Note: the PDK is modified. The flow below ran on IHP SG13G2 with a modified .lib file, in which the cells' delays, pin capacitances and power were randomly rescaled. The results are therefore not those of the original IHP SG13G2. The other PDK files (.lef, .gds, wire RC) are unchanged.

File: src/rtl/textlcd_pkg.sv
// rtl/textlcd_pkg.sv - shared state encoding and command constants for the text LCD bus scheduler
package textlcd_pkg;

  localparam logic [2:0] ST_PWRUP = 3'd0;
  localparam logic [2:0] ST_SETUP = 3'd1;
  localparam logic [2:0] ST_EHIGH = 3'd2;
  localparam logic [2:0] ST_HOLD  = 3'd3;
  localparam logic [2:0] ST_WAIT  = 3'd4;
  localparam logic [2:0] ST_IDLE  = 3'd5;

  localparam logic [7:0] CMD_FUNC_SET = 8'h38;
  localparam logic [7:0] CMD_DISP_ON  = 8'h0C;
  localparam logic [7:0] CMD_ENTRY    = 8'h06;
  localparam logic [7:0] CMD_CLEAR    = 8'h01;
  localparam logic [7:0] CMD_HOME     = 8'h02;

  localparam int INIT_LEN = 4;

  function automatic logic [7:0] init_cmd(input logic [1:0] idx);
    case (idx)
      2'd0:    init_cmd = CMD_FUNC_SET;
      2'd1:    init_cmd = CMD_DISP_ON;
      2'd2:    init_cmd = CMD_ENTRY;
      default: init_cmd = CMD_CLEAR;
    endcase
  endfunction

  // Clear and home are the only writes the controller needs the long busy wait for.
  function automatic logic is_slow_cmd(input logic rs, input logic [7:0] data);
    return !rs && ((data == CMD_CLEAR) || (data == CMD_HOME));
  endfunction

endpackage

File: src/rtl/rr_arb2.sv
// rtl/rr_arb2.sv - two-way round-robin arbiter; ptr_i names the client that wins a tie
module rr_arb2 (
  input  logic [1:0] req_i,
  input  logic       enable_i,
  input  logic       ptr_i,
  output logic [1:0] grant_o,
  output logic       ptr_next_o
);

  always_comb begin
    grant_o = 2'b00;
    if (enable_i) begin
      if (req_i == 2'b11) grant_o = ptr_i ? 2'b10 : 2'b01;
      else                grant_o = req_i;
    end
    ptr_next_o = ptr_i;
    if (grant_o[0])      ptr_next_o = 1'b1;
    else if (grant_o[1]) ptr_next_o = 1'b0;
  end

endmodule

File: src/rtl/textlcd_bus_sched.sv
// rtl/textlcd_bus_sched.sv - HD44780 bus sequencer: power-up init, then round-robin client writes with timed E strobe
module textlcd_bus_sched
  import textlcd_pkg::*;
#(
  parameter int unsigned PWRUP_CYC  = 100,
  parameter int unsigned SETUP_CYC  = 2,
  parameter int unsigned E_HIGH_CYC = 4,
  parameter int unsigned HOLD_CYC   = 2,
  parameter int unsigned CMD_WAIT   = 40,
  parameter int unsigned CLR_WAIT   = 200
) (
  input  logic       clk,
  input  logic       resetn,
  input  logic [1:0] req,
  input  logic       rs0,
  input  logic [7:0] data0,
  input  logic       rs1,
  input  logic [7:0] data1,
  output logic [1:0] ack,
  output logic       busy,
  output logic       init_done,
  output logic       LCD_E,
  output logic       LCD_RS,
  output logic       LCD_RW,
  output logic [7:0] LCD_DATA
);

  logic [2:0]  state_q, state_d;
  logic [15:0] cnt_q, cnt_d;
  logic        ptr_q, ptr_d;
  logic        in_init_q, in_init_d;
  logic [1:0]  idx_q, idx_d;
  logic        src_rs_q, src_rs_d;
  logic [7:0]  src_data_q, src_data_d;
  logic        gnt_q, gnt_d;
  logic [1:0]  ack_q, ack_d;
  logic        init_done_q, init_done_d;
  logic        busy_q, e_q, rs_q;
  logic [7:0]  data_q;

  logic [1:0]  grant;
  logic        ptr_next;
  logic [15:0] wait_last;

  // No grant in the ack cycle, so back-to-back clients always see one idle cycle.
  rr_arb2 u_arb (
    .req_i      (req),
    .enable_i   ((state_q == ST_IDLE) && (ack_q == 2'b00)),
    .ptr_i      (ptr_q),
    .grant_o    (grant),
    .ptr_next_o (ptr_next)
  );

  assign wait_last = is_slow_cmd(src_rs_q, src_data_q) ? 16'(CLR_WAIT - 1) : 16'(CMD_WAIT - 1);

  always_comb begin
    state_d     = state_q;
    cnt_d       = cnt_q + 16'd1;
    ptr_d       = ptr_q;
    in_init_d   = in_init_q;
    idx_d       = idx_q;
    src_rs_d    = src_rs_q;
    src_data_d  = src_data_q;
    gnt_d       = gnt_q;
    ack_d       = 2'b00;
    init_done_d = init_done_q;
    case (state_q)
      ST_PWRUP: if (cnt_q == 16'(PWRUP_CYC - 1)) begin
        state_d    = ST_SETUP;
        cnt_d      = '0;
        in_init_d  = 1'b1;
        idx_d      = 2'd0;
        src_rs_d   = 1'b0;
        src_data_d = init_cmd(2'd0);
      end
      // One extra SETUP cycle loads the bus register; the pins then sit SETUP_CYC cycles before E.
      ST_SETUP: if (cnt_q == 16'(SETUP_CYC)) begin
        state_d = ST_EHIGH;
        cnt_d   = '0;
      end
      ST_EHIGH: if (cnt_q == 16'(E_HIGH_CYC - 1)) begin
        state_d = ST_HOLD;
        cnt_d   = '0;
      end
      ST_HOLD: if (cnt_q == 16'(HOLD_CYC - 1)) begin
        state_d = ST_WAIT;
        cnt_d   = '0;
      end
      ST_WAIT: if (cnt_q == wait_last) begin
        cnt_d = '0;
        if (!in_init_q) begin
          state_d = ST_IDLE;
          ack_d   = gnt_q ? 2'b10 : 2'b01;
        end else if (idx_q == 2'(INIT_LEN - 1)) begin
          state_d     = ST_IDLE;
          in_init_d   = 1'b0;
          init_done_d = 1'b1;
        end else begin
          state_d    = ST_SETUP;
          idx_d      = idx_q + 2'd1;
          src_data_d = init_cmd(idx_q + 2'd1);
        end
      end
      ST_IDLE: begin
        cnt_d = '0;
        if (grant != 2'b00) begin
          state_d    = ST_SETUP;
          ptr_d      = ptr_next;
          gnt_d      = grant[1];
          src_rs_d   = grant[1] ? rs1 : rs0;
          src_data_d = grant[1] ? data1 : data0;
        end
      end
      default: begin
        state_d = ST_PWRUP;
        cnt_d   = '0;
      end
    endcase
  end

  always_ff @(posedge clk) begin
    if (!resetn) begin
      state_q     <= ST_PWRUP;
      cnt_q       <= '0;
      ptr_q       <= 1'b0;
      in_init_q   <= 1'b1;
      idx_q       <= 2'd0;
      src_rs_q    <= 1'b0;
      src_data_q  <= 8'h00;
      gnt_q       <= 1'b0;
      ack_q       <= 2'b00;
      init_done_q <= 1'b0;
      busy_q      <= 1'b1;
      e_q         <= 1'b0;
      rs_q        <= 1'b0;
      data_q      <= 8'h00;
    end else begin
      state_q     <= state_d;
      cnt_q       <= cnt_d;
      ptr_q       <= ptr_d;
      in_init_q   <= in_init_d;
      idx_q       <= idx_d;
      src_rs_q    <= src_rs_d;
      src_data_q  <= src_data_d;
      gnt_q       <= gnt_d;
      ack_q       <= ack_d;
      init_done_q <= init_done_d;
      busy_q      <= (state_d != ST_IDLE);
      e_q         <= (state_d == ST_EHIGH);
      if (state_q == ST_SETUP) begin
        rs_q   <= src_rs_q;
        data_q <= src_data_q;
      end
    end
  end

  assign ack       = ack_q;
  assign busy      = busy_q;
  assign init_done = init_done_q;
  assign LCD_E     = e_q;
  assign LCD_RS    = rs_q;
  assign LCD_RW    = 1'b0;
  assign LCD_DATA  = data_q;

endmodule

File: config.mk
export PLATFORM = ihp-sg13g2
export DESIGN_NAME = textlcd_bus_sched
export DESIGN_NICKNAME = d
export VERILOG_FILES = /design/src/rtl/textlcd_pkg.sv /design/src/rtl/rr_arb2.sv /design/src/rtl/textlcd_bus_sched.sv
export SDC_FILE = /design/constraint.sdc
export NUM_CORES = 1
export LEC_CHECK = 0
export BUFFER_PORTS_ARGS = -buffer_cell sg13g2_buf_1
export CORE_MARGIN = 25
export CORE_UTILIZATION = 58
export CTS_CLUSTER_DIAMETER = 80
export DETAILED_ROUTE_END_ITERATION = 6
export GPL_TIMING_DRIVEN = 0
export LIB_FILES = /design/modified/sg13g2_stdcell_typ_1p20V_25C.lib
export PLACE_DENSITY = 0.78
export SLEW_MARGIN = 20
export SYNTH_ARGS = -nofsm -noshare
export SYNTH_HDL_FRONTEND = slang
export SYNTH_SLANG_ARGS = --single-unit
export TNS_END_PERCENT = 30
File: constraint.sdc
create_clock -name clk -period 3.3 [get_ports clk]
set_input_delay 0.33 -clock clk [delete_from_list [all_inputs] [get_ports clk]]
set_output_delay 0.33 -clock clk [all_outputs]
set_load 0.02 [all_outputs]
File: ihp-sg13g2_excerpts/config.mk
# Some lines of ihp-sg13g2/config.mk
# A value set with ?= is a default, which the design's own settings replace.
export DONT_USE_CELLS += \
sg13g2_lgcp_1 \
sg13g2_sighold \
sg13g2_slgcp_1 \
sg13g2_dfrbp_2
export MIN_ROUTING_LAYER    ?= Metal2
export MAX_ROUTING_LAYER    ?= Metal5
File: ihp-sg13g2_excerpts/tech.lef
# Some lines of ihp-sg13g2/lef/sg13g2_tech.lef
LAYER Metal2
  TYPE ROUTING ;
  DIRECTION VERTICAL ;
  PITCH 0.48 ;
  WIDTH 0.20 ;
END Metal2
LAYER Metal3
  TYPE ROUTING ;
  DIRECTION HORIZONTAL ;
  PITCH 0.42 ;
  WIDTH 0.20 ;
END Metal3
LAYER Metal4
  TYPE ROUTING ;
  DIRECTION VERTICAL ;
  PITCH 0.48 ;
  WIDTH 0.20 ;
END Metal4
LAYER Metal5
  TYPE ROUTING ;
  DIRECTION HORIZONTAL ;
  PITCH 0.42 ;
  WIDTH 0.20 ;
END Metal5
# Some lines of ihp-sg13g2/lef/sg13g2_stdcell.lef
SITE CoreSite
  CLASS CORE ;
  SIZE 0.48 BY 3.78 ;
END CoreSite
File: ihp-sg13g2_excerpts/setRC.tcl
# Some lines of ihp-sg13g2/setRC.tcl
# kohm/um and pF/um, for estimates until the routed wires are extracted.
set_layer_rc -layer Metal2 -resistance 2.53519E-03 -capacitance 1.69121E-04
set_layer_rc -layer Metal3 -resistance 1.54329E-03 -capacitance 1.82832E-04
set_layer_rc -layer Metal4 -resistance 6.31424E-04 -capacitance 1.66454E-04
set_layer_rc -layer Metal5 -resistance 6.84051E-04 -capacitance 8.57431E-05
set_wire_rc -signal -resistance 2.07259E-03 -capacitance 1.73072E-04
set_wire_rc -clock -resistance 2.48603E-03 -capacitance 1.44812E-04
File: ihp-sg13g2_excerpts/modified/cells.lib
/* modified .lib (not the original values) */
/* An excerpt, not the whole library; the values are the modified ones that the flow read. Cells:
   for some kinds of gate, the type with the most instances after synthesis of run 1. Some cells of
   the worst setup path after layout of run 1 are included. Delay tables are given for some arcs of
   that path, cut to the rows and columns near its slews and loads. Where several tables fit an
   arc's edges, the slowest sets its delay; tables that set no delay on this path are left out. The
   other tables are samples, cut to their first index points. Everything else is left out. */
/* /design/modified/sg13g2_stdcell_typ_1p20V_25C.lib (modified) */
library (sg13g2_stdcell_typ_1p20V_25C) {
  delay_model : table_lookup;
  capacitive_load_unit (1,pf);
  leakage_power_unit : "1pW";
  time_unit : "1ns";
  voltage_unit : "1V";
  nom_voltage : 1.2;
  power_lut_template (POWER_7x7ds1) {
    variable_1 : input_transition_time;
    variable_2 : total_output_net_capacitance;
  }
  lu_table_template (TIMING_DELAY_7x7ds1) {
    variable_1 : input_net_transition;
    variable_2 : total_output_net_capacitance;
  }
  power_lut_template (passive_POWER_7x1ds1) {
    variable_1 : input_transition_time;
  }
  cell (sg13g2_a21oi_1) {
    area : 9.072;
    cell_leakage_power : 114.477;
    pin (Y) {
      direction : "output";
      function : "!((A1*A2)+B1)";
      timing () {
        related_pin : "A2";
        timing_sense : negative_unate;
        timing_type : combinational;
        cell_fall (TIMING_DELAY_7x7ds1) {
          index_1 ("0.0186, 0.0966, 0.174");
          index_2 ("0.001, 0.0234");
          values ( \
            "0.0537835, 0.170039", \
            "0.089206, 0.215967", \
            "0.112491, 0.255745" \
          );
        }
      }
    }
    pin (A1) {
      direction : "input";
      capacitance : 0.00244128;
    }
    pin (A2) {
      direction : "input";
      capacitance : 0.00247009;
    }
    pin (B1) {
      direction : "input";
      capacitance : 0.00233141;
    }
  }
  cell (sg13g2_and2_1) {
    area : 9.072;
    cell_leakage_power : 103.208;
    pin (X) {
      direction : "output";
      function : "(A*B)";
      timing () {
        related_pin : "A";
        timing_sense : positive_unate;
        timing_type : combinational;
        cell_rise (TIMING_DELAY_7x7ds1) {
          index_1 ("0.0186, 0.0966, 0.174");
          index_2 ("0.001, 0.0234, 0.039");
          values ( \
            "0.0762421, 0.155344, 0.205603", \
            "0.11326, 0.193482, 0.243653", \
            "0.137553, 0.218724, 0.269155" \
          );
        }
      }
    }
    pin (A) {
      direction : "input";
      capacitance : 0.0029748;
    }
    pin (B) {
      direction : "input";
      capacitance : 0.00296726;
    }
  }
  cell (sg13g2_buf_1) {
    area : 7.2576;
    cell_leakage_power : 101.492;
    pin (X) {
      direction : "output";
      function : "A";
    }
    pin (A) {
      direction : "input";
      capacitance : 0.0026708;
    }
  }
  cell (sg13g2_buf_8) {
    area : 23.5872;
    pin (X) {
      direction : "output";
      function : "A";
      timing () {
        related_pin : "A";
        timing_sense : positive_unate;
        timing_type : combinational;
        cell_rise (TIMING_DELAY_7x7ds1) {
          index_1 ("0.0186, 0.0966");
          index_2 ("0.001, 0.1872, 0.312");
          values ( \
            "0.105036, 0.241977, 0.324447", \
            "0.176116, 0.315267, 0.397456" \
          );
        }
      }
    }
    pin (A) {
      direction : "input";
      capacitance : 0.0101076;
    }
  }
  cell (sg13g2_dfrbpq_1) {
    area : 48.9888;
    cell_leakage_power : 352.256;
    pin (Q) {
      direction : "output";
      function : "IQ";
      timing () {
        related_pin : "CLK";
        timing_sense : non_unate;
        timing_type : rising_edge;
        cell_rise (TIMING_DELAY_7x7ds1) {
          index_1 ("0.0966, 0.174");
          index_2 ("0.001, 0.0234");
          values ( \
            "0.302457, 0.405135", \
            "0.342501, 0.44499" \
          );
        }
      }
    }
    pin (CLK) {
      direction : "input";
      capacitance : 0.00301895;
      internal_power () {
        rise_power (passive_POWER_7x1ds1) {
          index_1 ("0.0186, 0.0966");
          values ( \
            "0.0135876, 0.0131124" \
          );
        }
      }
    }
    pin (D) {
      direction : "input";
      capacitance : 0.00154739;
    }
    pin (RESET_B) {
      direction : "input";
      capacitance : 0.00554446;
    }
    ff (IQ,IQN) {
      clear : "RESET_B'";
      clocked_on : "CLK";
      next_state : "D";
    }
  }
  cell (sg13g2_inv_1) {
    area : 5.4432;
    cell_leakage_power : 51.6626;
    pin (Y) {
      direction : "output";
      function : "!(A)";
      timing () {
        related_pin : "A";
        timing_sense : negative_unate;
        timing_type : combinational;
        cell_rise (TIMING_DELAY_7x7ds1) {
          index_1 ("0.0186, 0.0966");
          index_2 ("0.001, 0.0234");
          values ( \
            "0.0333148, 0.137533", \
            "0.0645301, 0.206354" \
          );
        }
      }
    }
    pin (A) {
      direction : "input";
      capacitance : 0.00324022;
    }
  }
  cell (sg13g2_mux2_1) {
    area : 18.144;
    cell_leakage_power : 115.779;
    pin (X) {
      direction : "output";
      function : "(!S*A0)+(S*A1)";
      timing () {
        related_pin : "S";
        timing_sense : positive_unate;
        timing_type : combinational;
        when : "(!A0 * A1)";
        cell_rise (TIMING_DELAY_7x7ds1) {
          index_1 ("0.0186, 0.0966, 0.174");
          index_2 ("0.001, 0.0234, 0.039");
          values ( \
            "0.145571, 0.270274, 0.348908", \
            "0.204145, 0.329911, 0.408742", \
            "0.246087, 0.373844, 0.452839" \
          );
        }
      }
    }
    pin (A0) {
      direction : "input";
      capacitance : 0.00225225;
    }
    pin (A1) {
      direction : "input";
      capacitance : 0.00233653;
    }
    pin (S) {
      direction : "input";
      capacitance : 0.00409075;
    }
  }
  cell (sg13g2_nand2_1) {
    area : 7.2576;
    cell_leakage_power : 77.1833;
    pin (Y) {
      direction : "output";
      function : "!(A*B)";
      internal_power () {
        related_pin : "B";
        rise_power (POWER_7x7ds1) {
          index_1 ("0.0186, 0.0966");
          index_2 ("0.001, 0.0234, 0.039");
          values ( \
            "0.00241687, 0.00259967, 0.00256909", \
            "0.00222786, 0.00243101, 0.00243744" \
          );
        }
      }
    }
    pin (A) {
      direction : "input";
      capacitance : 0.00300137;
    }
    pin (B) {
      direction : "input";
      capacitance : 0.00309724;
    }
  }
  cell (sg13g2_nand3b_1) {
    area : 12.7008;
    pin (Y) {
      direction : "output";
      function : "!(!A_N*B*C)";
      timing () {
        related_pin : "C";
        timing_sense : negative_unate;
        timing_type : combinational;
        cell_fall (TIMING_DELAY_7x7ds1) {
          index_1 ("0.3294, 0.6408");
          index_2 ("0.001, 0.0234, 0.039");
          values ( \
            "0.204161, 0.485536, 0.649066", \
            "0.254358, 0.607098, 0.790436" \
          );
        }
      }
    }
    pin (A_N) {
      direction : "input";
      capacitance : 0.00231146;
    }
    pin (B) {
      direction : "input";
      capacitance : 0.00309201;
    }
    pin (C) {
      direction : "input";
      capacitance : 0.00310943;
    }
  }
  cell (sg13g2_nor2_1) {
    area : 7.2576;
    cell_leakage_power : 68.8265;
    pin (Y) {
      direction : "output";
      function : "!(A+B)";
    }
    pin (A) {
      direction : "input";
      capacitance : 0.00349678;
    }
    pin (B) {
      direction : "input";
      capacitance : 0.00335692;
    }
  }
  cell (sg13g2_nor4_2) {
    area : 21.7728;
    pin (Y) {
      direction : "output";
      function : "!(A+B+C+D)";
      timing () {
        related_pin : "B";
        timing_sense : negative_unate;
        timing_type : combinational;
        cell_rise (TIMING_DELAY_7x7ds1) {
          index_1 ("0.0186, 0.0966, 0.174");
          index_2 ("0.001, 0.0468");
          values ( \
            "0.147899, 0.529881", \
            "0.183163, 0.566992", \
            "0.206115, 0.596507" \
          );
        }
      }
    }
    pin (A) {
      direction : "input";
      capacitance : 0.00662271;
    }
    pin (B) {
      direction : "input";
      capacitance : 0.00657473;
    }
    pin (C) {
      direction : "input";
      capacitance : 0.00652287;
    }
    pin (D) {
      direction : "input";
      capacitance : 0.00636407;
    }
  }
  cell (sg13g2_o21ai_1) {
    area : 9.072;
    cell_leakage_power : 62.0536;
    pin (Y) {
      direction : "output";
      function : "!((A1+A2)*B1)";
      timing () {
        related_pin : "B1";
        timing_sense : negative_unate;
        timing_type : combinational;
        when : "(!A1 * A2)";
        cell_rise (TIMING_DELAY_7x7ds1) {
          index_1 ("0.0966, 0.174");
          index_2 ("0.001, 0.0234");
          values ( \
            "0.0734882, 0.216466", \
            "0.0918931, 0.269672" \
          );
        }
      }
      internal_power () {
        related_pin : "B1";
        rise_power (POWER_7x7ds1) {
          index_1 ("0.0186, 0.0966");
          index_2 ("0.001, 0.0234, 0.039");
          values ( \
            "0.00193328, 0.00251954, 0.00251084", \
            "0.0017582, 0.0022501, 0.00229459" \
          );
        }
      }
    }
    pin (A1) {
      direction : "input";
      capacitance : 0.00350641;
    }
    pin (A2) {
      direction : "input";
      capacitance : 0.00347422;
    }
    pin (B1) {
      direction : "input";
      capacitance : 0.00333802;
    }
  }
  cell (sg13g2_or4_1) {
    area : 14.5152;
    cell_leakage_power : 69.501;
    pin (X) {
      direction : "output";
      function : "(A+B+C+D)";
      timing () {
        related_pin : "D";
        timing_sense : positive_unate;
        timing_type : combinational;
        cell_fall (TIMING_DELAY_7x7ds1) {
          index_1 ("0.0966, 0.174, 0.3294");
          index_2 ("0.001, 0.0234");
          values ( \
            "0.321492, 0.489548", \
            "0.367758, 0.536584", \
            "0.44152, 0.613381" \
          );
        }
      }
    }
    pin (A) {
      direction : "input";
      capacitance : 0.00271724;
    }
    pin (B) {
      direction : "input";
      capacitance : 0.00262201;
    }
    pin (C) {
      direction : "input";
      capacitance : 0.00258761;
    }
    pin (D) {
      direction : "input";
      capacitance : 0.0025014;
    }
  }
  cell (sg13g2_tiehi) {
    area : 7.2576;
    cell_leakage_power : 58.0661;
    pin (L_HI) {
      direction : "output";
      function : "1";
    }
  }
  cell (sg13g2_xor2_1) {
    area : 14.5152;
    cell_leakage_power : 155.246;
    pin (X) {
      direction : "output";
      function : "(A^B)";
      timing () {
        related_pin : "A";
        timing_sense : non_unate;
        timing_type : combinational;
        cell_rise (TIMING_DELAY_7x7ds1) {
          index_1 ("0.0186, 0.0966, 0.174");
          index_2 ("0.001, 0.0234, 0.039");
          values ( \
            "0.0622498, 0.202107, 0.297895", \
            "0.09258, 0.237193, 0.333293", \
            "0.111141, 0.266728, 0.363632" \
          );
        }
      }
    }
    pin (A) {
      direction : "input";
      capacitance : 0.00517074;
    }
    pin (B) {
      direction : "input";
      capacitance : 0.00462205;
    }
  }
}
# results with the modified .lib
Cells and area after synthesis of run 1, for the excerpt's cell types:

Instances and area
* dfrbpq_1: count 47, area of all instances 2302.5 um^2
* nand2_1: count 33, area of all instances 239.5 um^2
* nor2_1: count 30, area of all instances 217.7 um^2
* o21ai_1: count 28, area of all instances 254.0 um^2
* a21oi_1: count 24, area of all instances 217.7 um^2
* mux2_1: count 12, area of all instances 217.7 um^2
* and2_1: count 11, area of all instances 99.8 um^2
* inv_1: count 11, area of all instances 59.9 um^2
* xor2_1: count 9, area of all instances 130.6 um^2
* buf_1: count 8, area of all instances 58.1 um^2
* or4_1: count 5, area of all instances 72.6 um^2
* nor4_2: count 4, area of all instances 87.1 um^2
* nand3b_1: count 4, area of all instances 50.8 um^2
* buf_8: count 2, area of all instances 47.2 um^2
* tiehi: count 1, area of all instances 7.3 um^2
* other types (17): count 66, area of all instances 722.0 um^2
* total: count 295, area of all instances 4784.5 um^2

Worst setup path after layout of run 1, arc by arc:

Loads are pin plus wire capacitance. Wire resistance can move a delay away from a plain table lookup.

* kind: flip-flop to flip-flop
* clock arrival at the launching flip-flop: 0.5052 ns

Arc by arc
* dfrbpq_1: pins CLK to Q, transitions rise to rise, wire delay to the input 0.0000 ns, slew at the input 0.0989 ns, fanout 1, load capacitance 0.0106 pF, cell delay 0.3474 ns, arrival at the output 0.8527 ns
* buf_8: pins A to X, transitions rise to rise, wire delay to the input 0.0000 ns, slew at the input 0.0815 ns, fanout 3, load capacitance 0.0141 pF, cell delay 0.1720 ns, arrival at the output 1.0248 ns
* buf_1: pins A to X, transitions rise to rise, wire delay to the input 0.0002 ns, slew at the input 0.0441 ns, fanout 8, load capacitance 0.0441 pF, cell delay 0.3459 ns, arrival at the output 1.3709 ns
* nand3b_1: pins C to Y, transitions rise to fall, wire delay to the input 0.0007 ns, slew at the input 0.3467 ns, fanout 1, load capacitance 0.0049 pF, cell delay 0.2571 ns, arrival at the output 1.6287 ns
* buf_4: pins A to X, transitions fall to fall, wire delay to the input 0.0000 ns, slew at the input 0.1536 ns, fanout 3, load capacitance 0.0205 pF, cell delay 0.2481 ns, arrival at the output 1.8768 ns
* nor4_2: pins B to Y, transitions fall to rise, wire delay to the input 0.0007 ns, slew at the input 0.0650 ns, fanout 3, load capacitance 0.0159 pF, cell delay 0.2935 ns, arrival at the output 2.1710 ns
* buf_4: pins A to X, transitions rise to rise, wire delay to the input 0.0000 ns, slew at the input 0.2776 ns, fanout 8, load capacitance 0.0461 pF, cell delay 0.3978 ns, arrival at the output 2.5688 ns
* mux2_1: pins S to X, transitions rise to rise, wire delay to the input 0.0006 ns, slew at the input 0.1295 ns, fanout 1, load capacitance 0.0077 pF, cell delay 0.2600 ns, arrival at the output 2.8294 ns
* a21oi_1: pins A2 to Y, transitions rise to fall, wire delay to the input 0.0001 ns, slew at the input 0.0869 ns, fanout 1, load capacitance 0.0031 pF, cell delay 0.0965 ns, arrival at the output 2.9260 ns
* or4_1: pins D to X, transitions fall to fall, wire delay to the input 0.0000 ns, slew at the input 0.1115 ns, fanout 1, load capacitance 0.0059 pF, cell delay 0.3670 ns, arrival at the output 3.2931 ns
* o21ai_1: pins B1 to Y, transitions fall to rise, wire delay to the input 0.0001 ns, slew at the input 0.0997 ns, fanout 1, load capacitance 0.0023 pF, cell delay 0.0828 ns, arrival at the output 3.3759 ns

* data arrival time: 3.3759 ns
* data required time: 3.5877 ns
* slack: 0.2118 ns

# results with the modified .lib
==> flow_metrics.env, run 1 <==
export IMPL_die_area_um2=19800
export IMPL_clkSinkCount=47
export IMPL_ys_warnings_count=1
export IMPL_first_pass_iters=4
export IMPL_top_fanout_value_on_the_critical_path=8
export IMPL_post_route_cell_area_um2=5670
export IMPL_cp_arrival_ns=3.38
export IMPL_grt_pass1_wl_um=14300
export IMPL_rsz0062_at_grt="false"
export IMPL_clock_power_share_pct=18.1
export IMPL_seq_power_share_pct=78.9
export IMPL_maxSlewViolCount=0
export IMPL_htree_num_levels=3
export IMPL_p_sw_mw=0.151
export IMPL_clock_transition_at_the_registers_of_the_reported_paths_ns=0.10
export IMPL_place_worst_setup_slack_ns=0.0210
export IMPL_power_switching_share_pct=12.8
export IMPL_globalplace_congestion=0.500
export IMPL_start_util_pct=61.0
export IMPL_finalWorstSetupSlack_ns=0.212
export IMPL_finalSetupViolCount=0
export IMPL_synth_seq_area_share_pct=48.1
export IMPL_layoutNonFillerInstCount=405
export IMPL_start_of_the_worst_register_to_register_path="state_q[0]"
export IMPL_synth_seq_cells=47
export IMPL_netlist_cell_type_count=32
export IMPL_netlist_area_um2=4780
export IMPL_grt_usage_pct=6.38
export IMPL_internal_power_component_mw=1.03
export IMPL_timing_critical_path_from_type="flip-flop"
export IMPL_status="finished clean"
export IMPL_dpl_cell_area_um2=5470
export IMPL_cellPowerDensity_nw_per_um2=208
export IMPL_fmax_ghz=0.324
export IMPL_layout_min_cycle_time_ns=3.09
export IMPL_wirelength_um=8910
export IMPL_placed_cells_incl_taps=390
export IMPL_num_vias=2280
export IMPL_power_combinational_fraction_pct=3.0
export IMPL_floorplan_tapcells=0
export IMPL_synth_cells=295
export IMPL_min_delay_start="req[0]"
export IMPL_hpwlAfterDp_um=7130
export IMPL_timing_hold_violations_final=0
export IMPL_holdCritPathClass="in2reg"
export IMPL_clock_tree_root_cell="sg13g2_buf_4"
export IMPL_cts_buffer_depth=2
export IMPL_path_class="reg2reg"
export IMPL_relSlewSlack_pct=83.4
export IMPL_most_frequently_used_flop_master_after_synthesis="sg13g2_dfrbpq_1"
export IMPL_antenna_found_initial=0
export IMPL_design_portCount=37
export IMPL_total_power_mw=1.18
export IMPL_num_antenna_cells=0
export IMPL_crit_required_ns=3.59
export IMPL_peakVddDrop_v=0.00186
export IMPL_grt_start_max_net_pins=9
export IMPL_drt_first_iter_violations=151
export IMPL_num_rows=23
export IMPL_max_slew_worst_pin_slew_ns=0.416
export IMPL_ff2ff_setup_slack_ns=0.21
export IMPL_grt_pass1_vias=2355
export IMPL_final_layout_size_suffix_gt1_share_pct=5.93
export IMPL_max_fanout_violation_count=0
export IMPL_worst_r2r_endpoint="src_data_q[3]"
export IMPL_route_detailed_wl_per_inst_um=22.0
export IMPL_postSynthAreaPerCell_um2=16.2
export IMPL_final_antenna_net_count=0
export IMPL_design_core_area_um2=7850
export IMPL_clk_latency_ns=0.51
export IMPL_layout_worst_path_cycle_share_pct=93.6
export IMPL_cap_viol_max_count=0
export IMPL_setup_tns_final_ns=0
export IMPL_timing_hold_worst_path_depth=3
export IMPL_syn2layout_area_growth_pct=18.5
export IMPL_tritoncts="done"
export IMPL_worstHoldEndpoint="ptr_q"
export IMPL_tritoncts_num_buffers=9
export IMPL_endpoint_kind="flip-flop"
export IMPL_p_leak_nw=143
export IMPL_worst_r2r_path_depth=10
export IMPL_skew_ns=0.0125
export IMPL_post_cts_hold_buffer_count=0
export IMPL_grt_remaining_overflow=0
export IMPL_die_span_x_um=141
export IMPL_fp_dieH_um=141
export IMPL_nNetsFinal=428
export IMPL_buffers_on_ports=35
export IMPL_post_drt_via_cell_ratio=5.63
export IMPL_detail_route_drc_violations=0
metrics by stage:
| step | hold WS, ns | utilization, % |
|---|---|---|
| detailed placement | 0.462 | 69.8 |
| finish | 0.176 | 72.3 |
| global placement | 0.435 | 68.5 |
| global route | 0.191 | 72.3 |
| floorplan | 0.420 | - |
| CTS | 0.148 | 71.5 |
power by group through the flow:
stage | clock (mW) | combinational [mW] | sequential, mW
global placement | 0 | 0.0318 | 0.959
finish | 0.214 | 0.0360 | 0.932
floorplan | 0 | 0.0224 | 0.958
global route | 0.242 | 0.0413 | 0.930
detailed placement | 0 | 0.0349 | 0.958
CTS | 0.221 | 0.0350 | 0.932
cells by family (layout without fill, tap and decap cells):
kind of cell,count (synthesis),in the layout,synth area share [%]
flip-flops,47,47,48.1
AO/OA/AOI/OAI,59,59,11.7
AND/OR/NAND/NOR,138,138,27.2
other,2,48,0.303
XOR/XNOR,15,15,4.55
buffers and inverters,22,86,3.64
multiplexers,12,12,4.55
state kept, by name (all words and copies together), names as in the netlist:
name	count
cnt_q	16
LCD_DATA	8
src_data_q	8
state_q	3
ack	2
idx_q	2
LCD_E	1
LCD_RS	1
busy	1
gnt_q	1
in_init_q	1
init_done	1
ptr_q	1
src_rs_q	1
what timing repair did:
item,CTS,global route
gates resized for setup,1,6
setup buffers,0,5
endpoints found under the setup margin,7,9
pin swaps,0,2
Yosys cell counts (6+ instances only):
cell type        instances  area (um2)
sg13g2_mux2_1           12         218
sg13g2_nand3_1           6        54.4
sg13g2_xnor2_1           6        87.1
sg13g2_and2_1           11        99.8
sg13g2_nor3_1            9        81.6
sg13g2_nand2_1          33         240
sg13g2_xor2_1            9         131
sg13g2_inv_1            11        59.9
sg13g2_nor2_1           30         218
sg13g2_nor2b_1           6        54.4
sg13g2_buf_1             8        58.1
sg13g2_o21ai_1          28         254
sg13g2_a21oi_1          24         218
sg13g2_dfrbpq_1         47        2300
layout make-up:
class                   count  area [um2]
plain buffers              11         114
tie cells                  48         348
repair buffers             54         412
clock buffers               9         131
multi-input cells         224        2300
inverters                  11        61.7
fillers                   375        2170
flip-flops and latches     47        2300
clock inverters             1        5.44
per-layer routing:
metal,track usage [%],wire (um)
Metal5,0,10
Metal3,9.79,3860
Metal4,0,119
Metal2,16.5,4920
critical path, stage by stage (launching register included):
cell and delay (ns):
sg13g2_dfrbpq_1 0.35, sg13g2_buf_8 0.17, sg13g2_buf_1 0.35, sg13g2_nand3b_1 0.26
sg13g2_buf_4 0.25, sg13g2_nor4_2 0.29, sg13g2_buf_4 0.40, sg13g2_mux2_1 0.26
sg13g2_a21oi_1 0.10, sg13g2_or4_1 0.37, sg13g2_o21ai_1 0.08
placed cells by master, fill, tap and decap left out, drive strengths merged:
master  count
nor4        9
or4         5
or2         4
nand3       6
nand2b      4
inv        12
a22oi       3
and4        4
nand4       4
mux2       12
a21oi      24
nand3b      4
buf        74
nor3        9
nand2      33
nor2       31
dfrbpq     47
or3         5
and3        3
a21o        2
tielo       1
xor2        9
a221oi      2
tiehi      47
xnor2       6
o21ai      28
nor2b       6
and2       11
worst max-delay path by stage:
stage	slack, ns	startpoint	cells after the start	end
6_report	0.21	state_q[0]	10	src_data_q[3]
2_1_floorplan	0.98	state_q[2]	7	src_data_q[2]
3_5_place_dp	0.02	state_q[2]	9	src_data_q[3]
3_3_place_gp	0.56	state_q[2]	7	src_data_q[2]
4_1_cts	0.07	state_q[2]	9	src_data_q[3]
5_1_grt	0.02	state_q[0]	10	src_data_q[3]
(Power assumes the default switching activity.)
==> run 2, diff against run 1 <==
Settings changed: PLACE_DENSITY 0.78 to 0.85.
# results with the modified .lib
==> flow_metrics.env, run 2 (synthesized netlist as in run 1, its figures left out) <==
export IMPL_num_antenna_cells=0
export IMPL_floorplan_tapcells=0
export IMPL_peakVddDrop_v=0.00171
export IMPL_route_detailed_wl_per_inst_um=21.6
export IMPL_clk_latency_ns=0.51
export IMPL_clkSinkCount=47
export IMPL_cap_viol_max_count=0
export IMPL_path_class="reg2reg"
export IMPL_globalplace_congestion=0.483
export IMPL_grt_pass1_vias=2317
export IMPL_final_common_cell="sg13g2_buf_1"
export IMPL_grt_remaining_overflow=0
export IMPL_num_rows=23
export IMPL_clock_tree_root_cell="sg13g2_buf_4"
export IMPL_p_leak_nw=149
export IMPL_tritoncts="done"
export IMPL_start_util_pct=61.0
export IMPL_layout_min_cycle_time_ns=3.15
export IMPL_timing_hold_worst_path_depth=3
export IMPL_timing_critical_path_from_type="flip-flop"
export IMPL_timing_hold_violations_final=0
export IMPL_cp_arrival_ns=3.44
export IMPL_fp_dieH_um=141
export IMPL_post_cts_hold_buffer_count=0
export IMPL_die_span_x_um=141
export IMPL_number_of_flip_flops_under_the_largest_register_name=16
export IMPL_hpwlAfterDp_um=6920
export IMPL_cts_buffer_depth=2
export IMPL_drt_first_iter_violations=116
export IMPL_detail_route_drc_violations=0
export IMPL_maxSlewViolCount=0
export IMPL_antenna_found_initial=0
export IMPL_holdCritPathClass="in2reg"
export IMPL_design_portCount=37
export IMPL_syn2layout_area_growth_pct=18.8
export IMPL_dpl_cell_area_um2=5470
export IMPL_die_area_um2=19800
export IMPL_design_core_area_um2=7850
export IMPL_crit_required_ns=3.59
export IMPL_top_fanout_value_on_the_critical_path=8
export IMPL_htree_num_levels=3
export IMPL_layout_cells_most_common_list="sg13g2_buf_1 (60), sg13g2_dfrbpq_1 (47), sg13g2_tiehi (47)"
export IMPL_wirelength_um=8770
export IMPL_endpoint_kind="flip-flop"
export IMPL_tritoncts_num_buffers=9
export IMPL_skew_ns=0.00639
export IMPL_post_route_cell_area_um2=5680
export IMPL_clock_transition_at_the_registers_of_the_reported_paths_ns=0.09
export IMPL_worst_r2r_path_depth=10
export IMPL_status="finished clean"
export IMPL_first_pass_iters=4
export IMPL_fin_worst_hold_slack_ns=0.174
export IMPL_cellPowerDensity_nw_per_um2=208
export IMPL_grt_usage_pct=6.10
export IMPL_grt_start_max_net_pins=9
export IMPL_nNetsFinal=429
export IMPL_final_layout_size_suffix_gt1_share_pct=5.42
export IMPL_fmax_ghz=0.318
export IMPL_max_slew_worst_pin_slew_ns=0.445
export IMPL_max_flop_register="cnt_q"
export IMPL_max_fanout_violation_count=0
export IMPL_post_drt_via_cell_ratio=5.78
export IMPL_relSlewSlack_pct=82.2
export IMPL_final_antenna_net_count=0
export IMPL_buffers_on_ports=35
export IMPL_setup_tns_final_ns=0
export IMPL_grt_pass1_wl_um=13700
export IMPL_num_vias=2346
export IMPL_layout_worst_path_cycle_share_pct=95.4
export IMPL_finalSetupViolCount=0
-- run 2: timing repair --
action | 4_1_cts | 5_1_grt
pin swaps | 0 | 1
resized for setup | 1 | 5
gates cloned | 0 | 0
setup buffers | 0 | 6
setup endpoints to repair | 2 | 7
-- run 2: metrics by stage --
step                      power, mW  setup slack (ns)  util [%]  instances
after global routing           1.21           -0.0606      72.5        406
after detailed placement      0.993            0.0292      69.8        390
after global placement        0.990             0.569      68.5        376
after CTS                      1.19             0.114      71.5        400
after floorplan               0.980             0.979         -        341
final                          1.18             0.151      72.5        406
-- run 2: path summary, 6_finish.rpt --
| check | startpoint | endpoint | slack (ns) |
|---|---|---|---|
| setup / recovery | state_q[2] | src_data_q[5] | 0.15 |
| hold / removal | req[0] | ptr_q | 0.17 |
| setup reg to reg | state_q[2] | src_data_q[5] | 0.15 |
| hold reg to reg | gnt_q | ack[0] | 0.49 |
-- run 2: report_power, final --
group / internal, mW / switching (mW)
clock network: 0.0870 / 0.127
registers: 0.931 / 0.00185
logic: 0.0129 / 0.0232
-- run 2: area by class of cell --
| type | count | area, um2 |
|---|---|---|
| flip-flops and latches | 47 | 2300 |
| clock inverters | 1 | 5.44 |
| clock buffers | 9 | 131 |
| fillers | 354 | 2160 |
| inverters | 11 | 61.7 |
| tie cells | 48 | 348 |
| plain buffers | 11 | 114 |
| multi-input cells | 224 | 2300 |
| repair buffers | 55 | 425 |
-- run 2: critical path, cell delays in order (launching register included) --
cell	delay (ns)
sg13g2_dfrbpq_1	0.35
sg13g2_buf_8	0.18
sg13g2_buf_1	0.35
sg13g2_nand3b_1	0.29
sg13g2_buf_4	0.28
sg13g2_nor4_2	0.35
sg13g2_buf_8	0.33
sg13g2_mux2_1	0.23
sg13g2_a21oi_1	0.10
sg13g2_or4_1	0.38
sg13g2_o21ai_1	0.10
-- run 2: layer usage --
metal	vias to the layer above	GRT usage [%]	routed length [um]
Metal1	1237	-	-
Metal4	4	0.0938	307
Metal5	-	0	9
Metal2	1045	15.4	4700
Metal3	60	9.56	3750
==> run 3, diff against run 2 <==
Settings changed: PLACE_DENSITY 0.85 to 0.81.
# results with the modified .lib
==> flow_metrics.env, run 3 (synthesized netlist as in run 1, its figures left out) <==
export IMPL_ff2ff_setup_slack_ns=0.18
export IMPL_grt_remaining_overflow=0
export IMPL_status="finished clean"
export IMPL_grt_pass1_vias=2238
export IMPL_max_slew_worst_pin_slew_ns=0.405
export IMPL_detail_route_drc_violations=0
export IMPL_skew_ns=0.00943
export IMPL_post_drt_via_cell_ratio=5.61
export IMPL_tritoncts="done"
export IMPL_grt_start_max_net_pins=9
export IMPL_dpl_cell_area_um2=5470
export IMPL_max_fanout_violation_count=0
export IMPL_hpwlAfterDp_um=7100
export IMPL_max_flop_register="cnt_q"
export IMPL_grt_usage_pct=6.13
export IMPL_clkSinkCount=47
export IMPL_floorplan_tapcells=0
export IMPL_tritoncts_num_buffers=9
export IMPL_antenna_found_initial=0
export IMPL_final_layout_size_suffix_gt1_share_pct=5.69
export IMPL_wirelength_um=8610
export IMPL_layout_worst_path_cycle_share_pct=94.6
export IMPL_layout_cells_most_common_list="sg13g2_buf_1 (57), sg13g2_dfrbpq_1 (47), sg13g2_tiehi (47)"
export IMPL_design_portCount=37
export IMPL_timing_critical_path_mode_cell="sg13g2_buf_4"
export IMPL_cellPowerDensity_nw_per_um2=209
export IMPL_fmax_ghz=0.320
export IMPL_relSlewSlack_pct=83.9
export IMPL_holdCritPathClass="in2reg"
export IMPL_grt_pass1_wl_um=13500
export IMPL_clock_transition_at_the_registers_of_the_reported_paths_ns=0.09
export IMPL_die_span_x_um=141
export IMPL_final_common_cell="sg13g2_buf_1"
export IMPL_post_route_cell_area_um2=5660
export IMPL_buffers_on_ports=35
export IMPL_clock_tree_root_cell="sg13g2_buf_4"
export IMPL_die_area_um2=19800
export IMPL_cap_viol_max_count=0
export IMPL_fp_dieH_um=141
export IMPL_maxSlewViolCount=0
export IMPL_clk_latency_ns=0.50
export IMPL_timing_critical_path_from_type="flip-flop"
export IMPL_cpMaxStageDelayCell="sg13g2_buf_4"
export IMPL_num_vias=2266
export IMPL_nNetsFinal=427
export IMPL_post_cts_hold_buffer_count=0
export IMPL_num_rows=23
export IMPL_place_worst_setup_slack_ns=0.0718
export IMPL_cp_arrival_ns=3.40
export IMPL_start_util_pct=61.0
export IMPL_critical_path_max_stage_delay_ns=0.38
export IMPL_layout_min_cycle_time_ns=3.12
export IMPL_cts_buffer_depth=2
export IMPL_path_class="reg2reg"
export IMPL_timing_hold_violations_final=0
export IMPL_syn2layout_area_growth_pct=18.4
export IMPL_crit_required_ns=3.58
export IMPL_worstPathCellList="buf_8, buf_1, nand3b_1, buf_4, nor4_2, buf_4, mux2_1, a21oi_1, or4_1, o21ai_1"
export IMPL_route_detailed_wl_per_inst_um=21.3
export IMPL_peakVddDrop_v=0.00214
export IMPL_finalSetupViolCount=0
export IMPL_htree_num_levels=3
export IMPL_design_core_area_um2=7850
export IMPL_timing_hold_worst_path_depth=3
export IMPL_worst_r2r_path_depth=10
export IMPL_top_fanout_value_on_the_critical_path=8
export IMPL_drt_first_iter_violations=128
export IMPL_number_of_flip_flops_under_the_largest_register_name=16
export IMPL_num_antenna_cells=0
export IMPL_endpoint_kind="flip-flop"
export IMPL_globalplace_congestion=0.491
export IMPL_first_pass_iters=4
export IMPL_finalWorstSetupSlack_ns=0.180
export IMPL_p_leak_nw=142
export IMPL_final_antenna_net_count=0
run 3: cell types whose count changed in the layout (fill, tap and decap cells not counted):
| cell | change |
|---|---|
| sg13g2_buf_1 | -3 |
| sg13g2_buf_2 | +1 |
| sg13g2_buf_4 | +1 |
| sg13g2_buf_8 | -1 |
run 3: final cells by class:
type                    count  area (um2)
tie cells                  48         348
inverters                  11        61.7
multi-input cells         224        2300
fillers                   386        2180
flip-flops and latches     47        2300
clock buffers               9         131
plain buffers              11         114
clock inverters             1        5.44
repair buffers             53         403
run 3: routing by layer:
layer	GRT usage [%]	wire, um
Metal2	15.2	4500
Metal4	0	178
Metal5	0	0
Metal3	9.94	3930
run 3: worst max-delay path: cells and delay by family (launching register included):
family,cells,cell delay (ns)
mux,1,0.25
flops,1,0.35
buf+inv,4,1.17
compound gates,2,0.19
simple gates,3,0.95
run 3: what timing repair did:
action	in CTS	in global routing
setup buffers	0	4
endpoints found under the setup margin	0	7
gates resized for setup	0	6
run 3: worst paths after layout:
check,from,to
worst min-delay path,req[0],ptr_q
worst min register to register,gnt_q,ack[0]
worst max-delay path,state_q[2],src_data_q[3]
worst max register to register,state_q[2],src_data_q[3]
run 3: per-stage QoR:
stage / util [%] / hold slack (ns) / cells / setup TNS, ns / total power, mW
floorplan: - / 0.420 / 341 / 0 / 0.980
global placement: 68.5 / 0.435 / 376 / 0 / 0.990
detailed placement: 69.8 / 0.450 / 390 / 0 / 0.993
CTS: 71.5 / 0.162 / 400 / 0 / 1.19
global route: 72.2 / 0.159 / 404 / -0.234 / 1.22
finish: 72.2 / 0.173 / 404 / 0 / 1.18
run 3: report_power, final:
group          switching, mW  total [mW]  internal [mW]
Sequential           0.00180       0.933          0.931
Combinational         0.0233      0.0362         0.0129
Clock                  0.125       0.212         0.0869
